### src/rtl/cnn_pkg.sv
// cnn_pkg: shared definitions for the CNN layer sequencer.
//   - op_type_e   : the 3-bit layer type held in op-code bits [2:0]
//   - field slice : bit positions of type, filter count and element count
//   - seq_state_e : sequencer FSM states
//   - ERR_*       : encodings reported on err_cause_o
//   - is_legal_type(): true for the types that may be issued to the controller
package cnn_pkg;

    typedef enum logic [2:0] {
        OP_IDLE         = 3'b000,
        OP_CONV         = 3'b001,
        OP_CONV_POOL    = 3'b010,
        OP_FC           = 3'b011,
        OP_CONV_POOL_FC = 3'b110,
        OP_OUT          = 3'b111
    } op_type_e;

    localparam int TYPE_LSB = 0;
    localparam int TYPE_MSB = 2;
    localparam int FILT_LSB = 3;
    localparam int FILT_MSB = 8;
    localparam int ELEM_LSB = 9;
    localparam int ELEM_MSB = 13;

    typedef enum logic [2:0] {
        ST_IDLE   = 3'd0,
        ST_FETCH  = 3'd1,
        ST_DECODE = 3'd2,
        ST_WAIT   = 3'd3,
        ST_GAP    = 3'd4,
        ST_ERROR  = 3'd5
    } seq_state_e;

    localparam logic [1:0] ERR_NONE    = 2'b00;
    localparam logic [1:0] ERR_ILLEGAL = 2'b01;
    localparam logic [1:0] ERR_TIMEOUT = 2'b10;

    // Types that are issued to the controller; NOP (000) is handled separately.
    function automatic logic is_legal_type(input logic [2:0] typ);
        logic legal;
        case (typ)
            OP_CONV, OP_CONV_POOL, OP_FC, OP_CONV_POOL_FC, OP_OUT: legal = 1'b1;
            default:                                              legal = 1'b0;
        endcase
        return legal;
    endfunction

endpackage

### src/rtl/seq_prog_mem.sv
// seq_prog_mem: DEPTH x OPW program store for the layer sequencer.
// One synchronous write port and one synchronous read port (data appears the
// cycle after the address). Contents are deliberately not reset so a program
// survives a sequencer reset.
//   clk   : clock
//   we    : write strobe
//   waddr : write slot
//   wdata : op code to store
//   raddr : read slot
//   rdata : registered read data
module seq_prog_mem
    import cnn_pkg::*;
#(
    parameter int DEPTH = 16,
    parameter int OPW   = 14
) (
    input  logic                     clk,
    input  logic                     we,
    input  logic [$clog2(DEPTH)-1:0] waddr,
    input  logic [OPW-1:0]           wdata,
    input  logic [$clog2(DEPTH)-1:0] raddr,
    output logic [OPW-1:0]           rdata
);

    logic [OPW-1:0] mem_r [DEPTH];

    // Write port and registered read port.
    always_ff @(posedge clk) begin
        if (we) begin
            mem_r[waddr] <= wdata;
        end
        rdata <= mem_r[raddr];
    end

endmodule

### src/rtl/cnn_layer_sequencer.sv
// cnn_layer_sequencer: issues a host-loaded list of layer op codes to the CNN
// control FSM, one at a time, with a zero op code between layers and a
// per-layer watchdog.
//   clk, rst        : clock, synchronous active-high reset
//   prog_we/addr/data: program load port (IDLE only)
//   prog_len        : number of layers, sampled at start
//   start, abort    : run request / cancel or clear error
//   layer_done_i    : completion pulse from the CNN controller
//   op_code_o, op_valid_o : op code to the controller (non-zero only in WAIT)
//   layer_idx_o     : current program index
//   busy_o, done_o, err_o, err_cause_o : host status
module cnn_layer_sequencer
    import cnn_pkg::*;
#(
    parameter int DEPTH   = 16,
    parameter int OPW     = 14,
    parameter int TIMEOUT = 4096
) (
    input  logic                     clk,
    input  logic                     rst,
    input  logic                     prog_we,
    input  logic [$clog2(DEPTH)-1:0] prog_addr,
    input  logic [OPW-1:0]           prog_data,
    input  logic [$clog2(DEPTH):0]   prog_len,
    input  logic                     start,
    input  logic                     abort,
    input  logic                     layer_done_i,
    output logic [OPW-1:0]           op_code_o,
    output logic                     op_valid_o,
    output logic [$clog2(DEPTH)-1:0] layer_idx_o,
    output logic                     busy_o,
    output logic                     done_o,
    output logic                     err_o,
    output logic [1:0]               err_cause_o
);

    localparam int AW  = $clog2(DEPTH);
    localparam int WDW = $clog2(TIMEOUT);
    localparam logic [AW-1:0]  IDX_ONE = 1;
    localparam logic [AW:0]    LEN_ONE = 1;
    localparam logic [WDW-1:0] WD_ONE  = 1;
    localparam logic [WDW-1:0] WD_LAST = WDW'(TIMEOUT - 1);

    seq_state_e     state_r;
    logic [AW:0]    len_r;
    logic [WDW-1:0] wd_r;
    logic [OPW-1:0] rd_data_s;
    logic [2:0]     typ_s;
    logic           last_s;
    logic           mem_we_s;

    assign mem_we_s = prog_we && (state_r == ST_IDLE);
    assign typ_s    = rd_data_s[TYPE_MSB:TYPE_LSB];
    // len_r is never zero while a run is active, so len_r-1 cannot wrap there.
    assign last_s   = ({1'b0, layer_idx_o} == (len_r - LEN_ONE));

    seq_prog_mem #(
        .DEPTH (DEPTH),
        .OPW   (OPW)
    ) u_mem (
        .clk   (clk),
        .we    (mem_we_s),
        .waddr (prog_addr),
        .wdata (prog_data),
        .raddr (layer_idx_o),
        .rdata (rd_data_s)
    );

    // Sequencer FSM with index, length latch, watchdog and registered outputs.
    always_ff @(posedge clk) begin
        if (rst) begin
            state_r     <= ST_IDLE;
            len_r       <= '0;
            wd_r        <= '0;
            layer_idx_o <= '0;
            op_code_o   <= '0;
            op_valid_o  <= 1'b0;
            busy_o      <= 1'b0;
            done_o      <= 1'b0;
            err_o       <= 1'b0;
            err_cause_o <= ERR_NONE;
        end else begin
            done_o <= 1'b0;
            case (state_r)
                ST_IDLE: begin
                    if (start && !abort) begin
                        if (prog_len != '0) begin
                            len_r       <= prog_len;
                            layer_idx_o <= '0;
                            busy_o      <= 1'b1;
                            state_r     <= ST_FETCH;
                        end else begin
                            done_o <= 1'b1;
                        end
                    end
                end
                ST_FETCH: begin
                    if (abort) begin
                        busy_o  <= 1'b0;
                        state_r <= ST_IDLE;
                    end else begin
                        state_r <= ST_DECODE;
                    end
                end
                ST_DECODE: begin
                    if (abort) begin
                        busy_o  <= 1'b0;
                        state_r <= ST_IDLE;
                    end else if (typ_s == OP_IDLE) begin
                        // NOP slot: skip it without touching the controller.
                        if (last_s) begin
                            busy_o  <= 1'b0;
                            done_o  <= 1'b1;
                            state_r <= ST_IDLE;
                        end else begin
                            layer_idx_o <= layer_idx_o + IDX_ONE;
                            state_r     <= ST_FETCH;
                        end
                    end else if (is_legal_type(typ_s)) begin
                        op_code_o  <= rd_data_s;
                        op_valid_o <= 1'b1;
                        wd_r       <= '0;
                        state_r    <= ST_WAIT;
                    end else begin
                        busy_o      <= 1'b0;
                        err_o       <= 1'b1;
                        err_cause_o <= ERR_ILLEGAL;
                        state_r     <= ST_ERROR;
                    end
                end
                ST_WAIT: begin
                    if (abort) begin
                        op_code_o  <= '0;
                        op_valid_o <= 1'b0;
                        busy_o     <= 1'b0;
                        state_r    <= ST_IDLE;
                    end else if (layer_done_i) begin
                        // Completion on the final watchdog cycle still advances.
                        op_code_o  <= '0;
                        op_valid_o <= 1'b0;
                        state_r    <= ST_GAP;
                    end else if (wd_r == WD_LAST) begin
                        op_code_o   <= '0;
                        op_valid_o  <= 1'b0;
                        busy_o      <= 1'b0;
                        err_o       <= 1'b1;
                        err_cause_o <= ERR_TIMEOUT;
                        state_r     <= ST_ERROR;
                    end else begin
                        wd_r <= wd_r + WD_ONE;
                    end
                end
                ST_GAP: begin
                    if (abort) begin
                        busy_o  <= 1'b0;
                        state_r <= ST_IDLE;
                    end else if (last_s) begin
                        busy_o  <= 1'b0;
                        done_o  <= 1'b1;
                        state_r <= ST_IDLE;
                    end else begin
                        layer_idx_o <= layer_idx_o + IDX_ONE;
                        state_r     <= ST_FETCH;
                    end
                end
                ST_ERROR: begin
                    // layer_idx_o stays at the faulting slot until cleared.
                    if (abort) begin
                        err_o       <= 1'b0;
                        err_cause_o <= ERR_NONE;
                        state_r     <= ST_IDLE;
                    end
                end
                default: begin
                    op_code_o   <= '0;
                    op_valid_o  <= 1'b0;
                    busy_o      <= 1'b0;
                    err_o       <= 1'b0;
                    err_cause_o <= ERR_NONE;
                    state_r     <= ST_IDLE;
                end
            endcase
        end
    end

endmodule

### config.mk
export PLATFORM = asap7
export DESIGN_NAME = cnn_layer_sequencer
export DESIGN_NICKNAME = d
export VERILOG_FILES = /design/src/rtl/cnn_pkg.sv /design/src/rtl/seq_prog_mem.sv /design/src/rtl/cnn_layer_sequencer.sv
export SDC_FILE = /design/constraint.sdc
export NUM_CORES = 1
export LEC_CHECK = 0
export BUFFER_PORTS_ARGS = -buffer_cell BUFx2_ASAP7_75t_R
export CORE_ASPECT_RATIO = 0.5
export CORE_MARGIN = 1.5
export CORE_UTILIZATION = 55
export CORNER = TC
export DETAILED_ROUTE_END_ITERATION = 10
export GPL_TIMING_DRIVEN = 0
export PLACE_DENSITY_LB_ADDON = 0.12
export SLEW_MARGIN = 10
export SYNTH_ARGS = -nofsm -noshare
export SYNTH_HDL_FRONTEND = slang
export SYNTH_SLANG_ARGS = --single-unit
export TNS_END_PERCENT = 20
### constraint.sdc
# times in ps, capacitances in fF
create_clock -name clk -period 270 [get_ports clk]
set_input_delay 27 -clock clk [delete_from_list [all_inputs] [get_ports clk]]
set_output_delay 27 -clock clk [all_outputs]
set_load 2 [all_outputs]
==> metrics.txt, run 1 <==
# IOs between 50 and 60; slew at the pin closest to its max-slew limit between 70 and 80 ps; Peak VDD IR ~11 mV; Inst Count DP about 1.7k; number of global-route vias before repair approximately 13k; largest cells by area after synthesis DFFHQNx1 42%, AO21x1 12%, NOR2x1 10%; Vias 14.6k; max-cap check violation count 0; Crit. End Element flop; Setup CP Type reg2reg; Clock Path Buffers 3; ys async rst share 0; crit path max fanout 5; failing checks negative setup slack; routed wl M4 roughly 690 µm; internal power between 4 and 5 mW; PD cells roughly 27,000 nW/µm²; max_slew headroom 0.755; initial drt markers 319; Clk pwr share 0.135; FF-to-FF setup slack -26 ps; post-synthesis area per instance 0.127 µm²; fmax about 3.4 GHz; Final Non-Filler Cells around 1.8k; total track usage 0.124; hold_ws ~3.4 ps; Port Buffers 50; CP arrival around 360 ps; #FFs+latches synth about 280; clock edge transition at the registers on the reported setup and hold paths a little under 20 ps; number of detailed-routing iterations run before antenna repair 4; core area 344 µm²; CTS tree built; global-route wire length before repair 7.44 mm; Vias/cell a little under 8; Final TNS setup -2682 ps; CTS root buffer BUFx8; Hold Path Class in2reg; status complete, but fails checks; Die Wd between 20 and 30 µm; sw frac 0.316; GPL Wtd Cong ~0.6; Mapped Nets 1,562; final setup fails about 270; count leader, synth DFFHQNx1; Reg power frac 0.453; ANT nets after route 0; post-route cell area roughly 230 µm²; Initial Utilization 0.565; # nets final between 1.5k and 2k; unrepaired setup endpoints after global routing yes; Clock Skews roughly 8.2 ps; Die Ht approximately 16 µm; Final WS setup -25.8 ps; final worst path period share 1.10; Cell variety after synth 39; placed cell areas ~200 µm²; Mapped Cells between 1.5k and 2k; final worst path period need around 300 ps; Psw ~1.9 mW; Comb power frac 0.411; Synth top area share 0.424; Die Area 481 µm²; post-synthesis sequential area ratio 0.424; layout cell share with drive strength beyond 1 0.352; wire per inst around 2.8 µm; hpwl dp approximately 3.4 mm; Layout area overhead 18.4%; wl on M2 about 1.9 mm; worst slack, placed -68.8 ps; Residual DRC 0; pin count of the biggest net entering global routing 28; M3 wire length about 2.4 mm; Synthesis Warnings 1; Main synth FF type DFFHQNx1; worst skew pair latency approximately 84 ps; final hold violation count 0; LEAKAGE about 240 nW; top post-synthesis cells by count 282 x DFFHQNx1, 274 x AO21x1, 221 x NOR2x1; CP required 338 ps; max-slew violations 0; GR Overflow Total 0; Core Rows 48; final WL ~5 mm; Synth area leader DFFHQNx1; clock sinks 282; Antenna Cells 0; Cell Area, Synth just under 200 µm²; crit start category flop; CTS HTree Levels 1; cts bufs inserted 15
## metrics by stage
step | power, mW | util
4_1_cts | 6.03 | 0.662
5_1_grt | 6.26 | 0.669
3_5_place_dp | 5.06 | 0.586
6_report | 6.10 | 0.669
3_3_place_gp | 5.03 | 0.586
2_1_floorplan | 4.78 | -
## per-layer routing
layer	track usage	vias to the layer above	share of wire
M3	0.246	1044	0.47
M5	0.0154	0	0.019
M1	-	5424	-
M6	0	0	0
M2	0.303	8019	0.38
M7	0	-	0
M4	0.0368	94	0.14
## worst paths after layout
path | start | to | cells after the start
hold / removal | rst | err_cause_o[0] | 4
setup / recovery | state_r[1] | u_mem.mem_r[0][7] | 9
setup reg to reg | state_r[1] | u_mem.mem_r[0][7] | 9
hold reg to reg | u_mem.rdata[6] | op_code_o[6] | 2
## worst max-delay path: stages (launching register included)
cell	delay [ps]
DFFHQNx1	56
BUFx6f	22
AND2x4	19
AND3x4	31
AND3x4	37
BUFx3	22
NAND2x2	17
BUFx6f	29
NAND2x1	12
OA21x2	23
## cell families after synthesis
group           share of synthesized area
compound gates                      0.241
xor+xnor                          0.00331
buf+inv                            0.0839
flops                               0.424
simple gates                        0.248
## sequential cells by signal (all words and copies together) (netlist names)
signal / cells
op_valid_o: 1
done_o: 1
err_o: 1
len_r: 5
err_cause_o: 2
state_r: 3
u_mem.rdata: 14
layer_idx_o: 4
u_mem.mem_r: 224
wd_r: 12
busy_o: 1
op_code_o: 14
## cell type report
class	count	area, µm²
repair buffers	161	16.0
flip-flops and latches	282	82.2
clock buffers	20	5.00
clock inverters	5	0.642
plain buffers	120	17.2
fillers	1741	114
well taps	121	3.53
multi-input cells	1005	99.6
inverters	121	5.44
## cell usage in the layout (no fill, tap or decap), types with 6 or more instances in the layout
cell      Yosys  final
OR2x2        22     22
AND4x1        9      9
BUFx3         8     54
BUFx2        86    127
NOR2x1      221    181
AND2x4       11     20
NOR2x2        0     40
BUFx16f       0     12
DFFHQNx1    282    281
OAI22x1      14     14
OR4x1         8      8
INVx2         0      6
BUFx4f       19      9
OA211x2      77     77
NAND2x1      94     93
INVx1       121    114
OR3x1        39     37
BUFx12f       1     41
AOI21x1      12     12
AND3x4        0     10
BUFx6f        9     54
AO21x1      274    274
OA21x2       49     49
AND3x1       47     37
AND2x2       68     59
OAI21x1      33     33
## power groups by stage
stage | registers [mW] | clock network (mW) | logic [mW]
floorplan | 2.73 | 0 | 2.04
global placement | 2.77 | 0 | 2.26
detailed placement | 2.77 | 0 | 2.29
CTS | 2.75 | 0.825 | 2.45
global route | 2.79 | 0.860 | 2.60
finish | 2.76 | 0.826 | 2.51
## what timing repair did
action / 4_1_cts / 5_1_grt
hold buffers: 37 / 0
setup buffers: 48 / 14
cloned: 10 / 2
gates resized for setup: 251 / 37
endpoints found under the hold margin: 95 / 0
setup endpoints to repair: 280 / 281
pin swaps: 25 / 38
(Power assumes the default switching activity.)
==> run 2: changes to the inputs <==
- CTS_BUF_LIST: not set -> BUFx2_ASAP7_75t_R
- CTS_CLUSTER_SIZE: not set -> 10
==> run 2 against run 1 <==
The run still ends with negative setup slack unresolved. Non-clock buffer count rose by 50. Combinational power up 3%. Count of clock-buffer cells in the layout rose by 54.
==> metrics.txt, run 2 (synthesis gave the netlist of run 1 again) <==
largest reg by FF count u_mem.mem_r; final worst path period share 1.11; post-layout util 0.690; Clock Path Buffers 3; slew at the pin closest to its max-slew limit 65.9 ps; final WL between 5 and 6 mm; Die Ht roughly 16 µm; Largest regs u_mem.mem_r (224), op_code_o (14), u_mem.rdata (14); Final TNS setup -3724 ps; final worst path period need approximately 300 ps; CTS root buffer BUFx2; Antenna Cells 0; # nets final around 1.8k; number of flip-flops in the largest register approximately 220; layout cell share with drive strength beyond 1 0.399; failing checks negative setup slack; Crit. End Element flop; post-route cell area about 240 µm²; hold_ws 10.6 ps; CTS tree built; fmax roughly 3.3 GHz; placed cell areas roughly 200 µm²; CP arrival between 300 and 400 ps; PD cells between 20,000 and 30,000 nW/µm²; final hold violation count 0; cts bufs inserted 47; Residual DRC 0; max-slew violations 0; Layout area overhead 22.2%; most frequent cells in the layout 281 x DFFHQNx1, 274 x AO21x1, 223 x BUFx2; Vias/cell roughly 8; clock sinks between 200 and 300; Final Non-Filler Cells about 1.9k; Inst Count DP approximately 1.7k; pin count of the biggest net entering global routing 12; unrepaired setup endpoints after global routing yes; global-route wire length before repair ~7.7 mm; wl on M2 just under 2 mm; Core Rows between 40 and 50; number of global-route vias before repair 13.5k; worst slack, placed -68.8 ps; max layer used M5; leading cell type in the layout, fill and taps excluded DFFHQNx1; Fillers roughly 1.7k; Vias between 15k and 20k; number of detailed-routing iterations run before antenna repair 6; GPL Wtd Cong about 0.60; Peak VDD IR 9.91 mV; CP required 363 ps; crit start category flop; Die Area ~480 µm²; ANT nets after route 0; # IOs 53; Port Buffers 50; routed wl M4 798 µm; Clock Skews 10.5 ps; clock edge transition at the registers on the reported setup and hold paths 28 ps; Final WS setup -28.7 ps; LEAKAGE 249 nW; core area around 340 µm²; worst skew pair latency ~100 ps; max-cap check violation count 0; Pwr Total between 6 and 7 mW; GR Overflow Total 0; status complete, but fails checks; total track usage 0.129; Die Wd between 20 and 30 µm; final setup fails roughly 270; CTS HTree Levels 2; wire per inst roughly 2.7 µm; initial drt markers 308; hpwl dp approximately 3.4 mm; Hold Path Class in2reg; crit path max fanout 7; Setup CP Type reg2reg; max_slew headroom 0.794; Initial Utilization 0.565; M3 wire length 2.44 mm
[run 2: changes by cell type in the layout (fill, tap and decap cells not counted), moves of 5 or more]
| cell | delta |
|---|---|
| BUFx12f | +9 |
| NOR2x2 | +5 |
| BUFx2 | +96 |
| BUFx16f | -12 |
| NOR2x1 | -5 |
| BUFx6f | +15 |
[run 2: area by class of cell]
class / instances / area [µm²] / share of cell area
sequential: 282 / 82.2 / 0.347
clock buffer: 74 / 5.39 / 0.0227
clock inverter: 8 / 0.496 / 0.00209
tap: 121 / 3.53 / 0.0149
timing repair buffer: 210 / 20.9 / 0.0882
buffer: 121 / 18.9 / 0.0795
inverter: 121 / 5.53 / 0.0233
multi-input combinational: 1005 / 100 / 0.423
[run 2: what timing repair did]
item	4_1_cts	5_1_grt
gates resized for setup	273	104
pin swaps	24	34
setup buffers	55	17
endpoints found under the hold margin	239	28
setup endpoints to repair	280	285
hold buffers	61	10
gates cloned	12	5
[run 2: metal layers]
layer,global-route usage,vias to the layer above
M4,0.0446,165
M3,0.252,1175
M6,0,0
M2,0.306,8275
M5,0.0233,0
M7,0,-
M1,-,5613
[run 2: path summary, 6_finish.rpt]
check / from / to / slack (ps) / depth (start not counted)
setup / recovery: state_r[1] / u_mem.mem_r[12][12] / -29 / 8
hold / removal: prog_data[7] / u_mem.mem_r[6][7] / 11 / 5
setup reg to reg: state_r[1] / u_mem.mem_r[12][12] / -29 / 8
hold reg to reg: u_mem.rdata[9] / op_code_o[9] / 60 / 2
[run 2: worst max-delay path, cell delays in order (launching register included)]
cell and delay [ps]:
DFFHQNx1 58, BUFx6f 22, AND2x4 19, AND3x4 33
AND3x4 37, AND3x4 42, BUFx12f 28, NOR2x2 10
AO21x1 23
[run 2: where the power goes]
part | switching (mW) | leakage [nW] | internal (mW)
clock network | 0.459 | 5.51 | 0.276
logic | 1.06 | 179 | 1.54
registers | 0.468 | 64.2 | 2.30
==> run 3: changes to the inputs <==
- ABC_AREA: not set -> 1
- MAX_ROUTING_LAYER: not set -> M5
==> run 3 against run 2 <==
The flow still finishes with violations (negative setup slack). Sequential power is 24% lower. Die area hardly changed. Setup slack better by 7.5 ps. Critical path type unchanged. Largest cell class unchanged. Area after synthesis hardly changed. First-iteration DRC count is 3.9% higher. Register-to-register slack better by 8 ps. Synthesized cell count is 0.13% lower. Critical path depth is 1 higher. Flip-flop and latch count stayed put. Clock skew is 0.37 ps higher. Highest routed layer unchanged. Combinational power is 50% lower. Sequential share of layout area is 0.14 points lower.
==> metrics.txt, run 3 <==
internal power between 2 and 3 mW; post-layout util 0.693; Clock Skews about 11 ps; # nets final between 1.5k and 2k; layout cell share with drive strength beyond 1 0.329; top post-synthesis cells by count 300 x AO21x1, 282 x DFFHQNx1, 276 x NOR2x1; Vias/cell between 7 and 8; CP required approximately 350 ps; number of global-route vias before repair 13.5k; Core Rows 48; core area 344 µm²; pin count of the biggest net entering global routing 12; post-synthesis compound-gate area fraction 0.260; worst skew pair latency roughly 100 ps; Die Ht 16.3 µm; global-route wire length before repair between 7 and 8 mm; leading cell type in the layout, fill and taps excluded AO21x1; Psw 1.29 mW; cts bufs inserted between 40 and 50; ANT nets after route 0; hpwl dp 3.33 mm; Vias 14.7k; most frequent cells in the layout 299 x AO21x1, 279 x DFFHQNx1, 253 x NOR2x1; Cell variety after synth 31; failing checks negative setup slack; adder-cell share of the synthesized area 0; Final TNS setup -2910 ps; final WL between 5 and 6 mm; Mapped Cells approximately 1.5k; Clock Path Buffers 3; largest cells by area after synthesis DFFHQNx1 42%, AO21x1 14%, NOR2x1 12%; wire per inst approximately 2.5 µm; status complete, but fails checks; Peak VDD IR between 4 and 5 mV; Port Buffers between 40 and 50; initial drt markers 320; worst slack, placed -80.0 ps; Setup CP Type reg2reg; routed wl M4 approximately 600 µm; clock edge transition at the registers on the reported setup and hold paths between 30 and 40 ps; Initial Utilization 0.565; CP dominant cell by count BUFx6f; LEAKAGE between 200 and 250 nW; post-synthesis area per instance between 0.1 and 0.15 µm²; hold_ws ~8 ps; Reg power frac 0.510; Main synth FF type DFFHQNx1; final setup fails 260; Crit. End Element flop; total track usage 0.162; M3 wire length ~2.4 mm; number of flip-flops in the largest register about 220; Synth top area share 0.424; slowest stage delay, CP between 70 and 80 ps; crit start category flop; Residual DRC 0; CTS HTree Levels 2; count leader, synth AO21x1; unrepaired setup endpoints after global routing yes; Antenna Cells 0; XOR/XNOR Fraction of Synth Area 0.00496; slew at the pin closest to its max-slew limit approximately 97 ps; Cell Area, Synth just under 200 µm²; CTS root buffer BUFx2; #FFs+latches synth ~280; max-cap check violation count 0; crit-path cells BUFx6f > BUFx6f > NOR2x2 > INVx4 > BUFx6f > OA22x2 > AO21x1 > AO21x1 > OAI21x1; GPL Wtd Cong between 0.7 and 0.8; Simple-Gate Fraction of Synth Area 0.230; GR Overflow Total 0; number of detailed-routing iterations run before antenna repair 4; wl on M2 approximately 1.8 mm; Mapped Nets 1,560; ys async rst share 0; final worst path period share 1.08; fmax approximately 3.4 GHz; Largest regs u_mem.mem_r (224), op_code_o (14), u_mem.rdata (14); Comb power frac 0.315; Clk pwr share 0.175; Layout area overhead 22.7%; max_slew headroom 0.697; max-slew violations 0; CP arrival ~370 ps; Synthesis Warnings 1; Hold Path Class in2reg; final worst path period need a little under 300 ps; Fillers roughly 1.7k; post-synthesis sequential area ratio 0.424; clock sinks about 280; final hold violation count 0; Pwr Total a little over 4 mW; crit path max fanout 6; largest reg by FF count u_mem.mem_r; Final WS setup -21.2 ps; PD cells about 17,000 nW/µm²; Slowest-stage cell, CP DFFHQNx2; main combinational cell family by area after synthesis compound AO/OA/AOI/OAI gates; Die Area 481 µm²; # IOs 53; Die Wd around 30 µm; Synth area leader DFFHQNx1; sw frac 0.313; CTS tree built
-- run 3: kinds of logic after synthesis --
family | count (synthesis)
compound gates | 510
simple gates | 499
buf+inv | 234
flops | 282
xor+xnor | 6
-- run 3: cell type report --
cell class              count  area [µm²]  area share
repair buffers            252        23.6      0.0993
repair inverters            1      0.0583    0.000245
clock buffers              73        5.32      0.0223
clock inverters             7       0.408     0.00171
plain buffers             114        17.6      0.0740
multi-input cells        1015        99.7       0.419
well taps                 121        3.53      0.0148
flip-flops and latches    282        82.3       0.345
inverters                 118        5.63      0.0236
-- run 3: timing repair --
| item | 4_1_cts | 5_1_grt |
|---|---|---|
| gates resized for setup | 260 | 34 |
| pin swaps | 45 | 26 |
| gates cloned | 10 | 3 |
| hold endpoints to repair | 252 | 42 |
| setup buffers | 93 | 11 |
| endpoints found under the setup margin | 280 | 279 |
| hold buffers | 70 | 17 |
-- run 3: worst max-delay path, delay by kind of cell, from the launching register on --
| kind | cells | cell delay, ps |
|---|---|---|
| AO/OA/AOI/OAI | 4 | 85 |
| buffers and inverters | 4 | 89 |
| flip-flops | 1 | 74 |
| AND/OR/NAND/NOR | 1 | 14 |
-- run 3: power by group through the flow --
stage	registers, mW	clock network [mW]	logic [mW]
CTS	2.09	0.717	1.26
floorplan	2.11	0	0.989
global placement	2.13	0	1.12
global route	2.12	0.769	1.35
finish	2.10	0.719	1.30
detailed placement	2.14	0	1.13
-- run 3: per-layer routing --
layer | track usage | share of wire | vias to the layer above
M7 | - | 0 | -
M6 | - | 0 | 0
M5 | 0.0236 | 0.027 | 0
M4 | 0.0405 | 0.12 | 150
M3 | 0.257 | 0.49 | 945
M2 | 0.283 | 0.37 | 7967
M1 | - | - | 5646
-- run 3: stage by stage --
| step | area [µm²] | std cells |
|---|---|---|
| floorplan | 195 | 1531 |
| global placement | 202 | 1701 |
| detailed placement | 202 | 1701 |
| CTS | 235 | 1954 |
| global route | 238 | 1983 |
| finish | 238 | 1983 |
-- run 3: final timing paths --
| path | start | slack, ps | end | cells after the start |
|---|---|---|---|---|
| worst min-delay path | rst | 8 | wd_r[9] | 6 |
| worst max register to register | layer_idx_o[0] | -21 | u_mem.rdata[4] | 9 |
| worst min register to register | u_mem.rdata[13] | 56 | op_code_o[13] | 2 |
| worst max-delay path | layer_idx_o[0] | -21 | u_mem.rdata[4] | 9 |
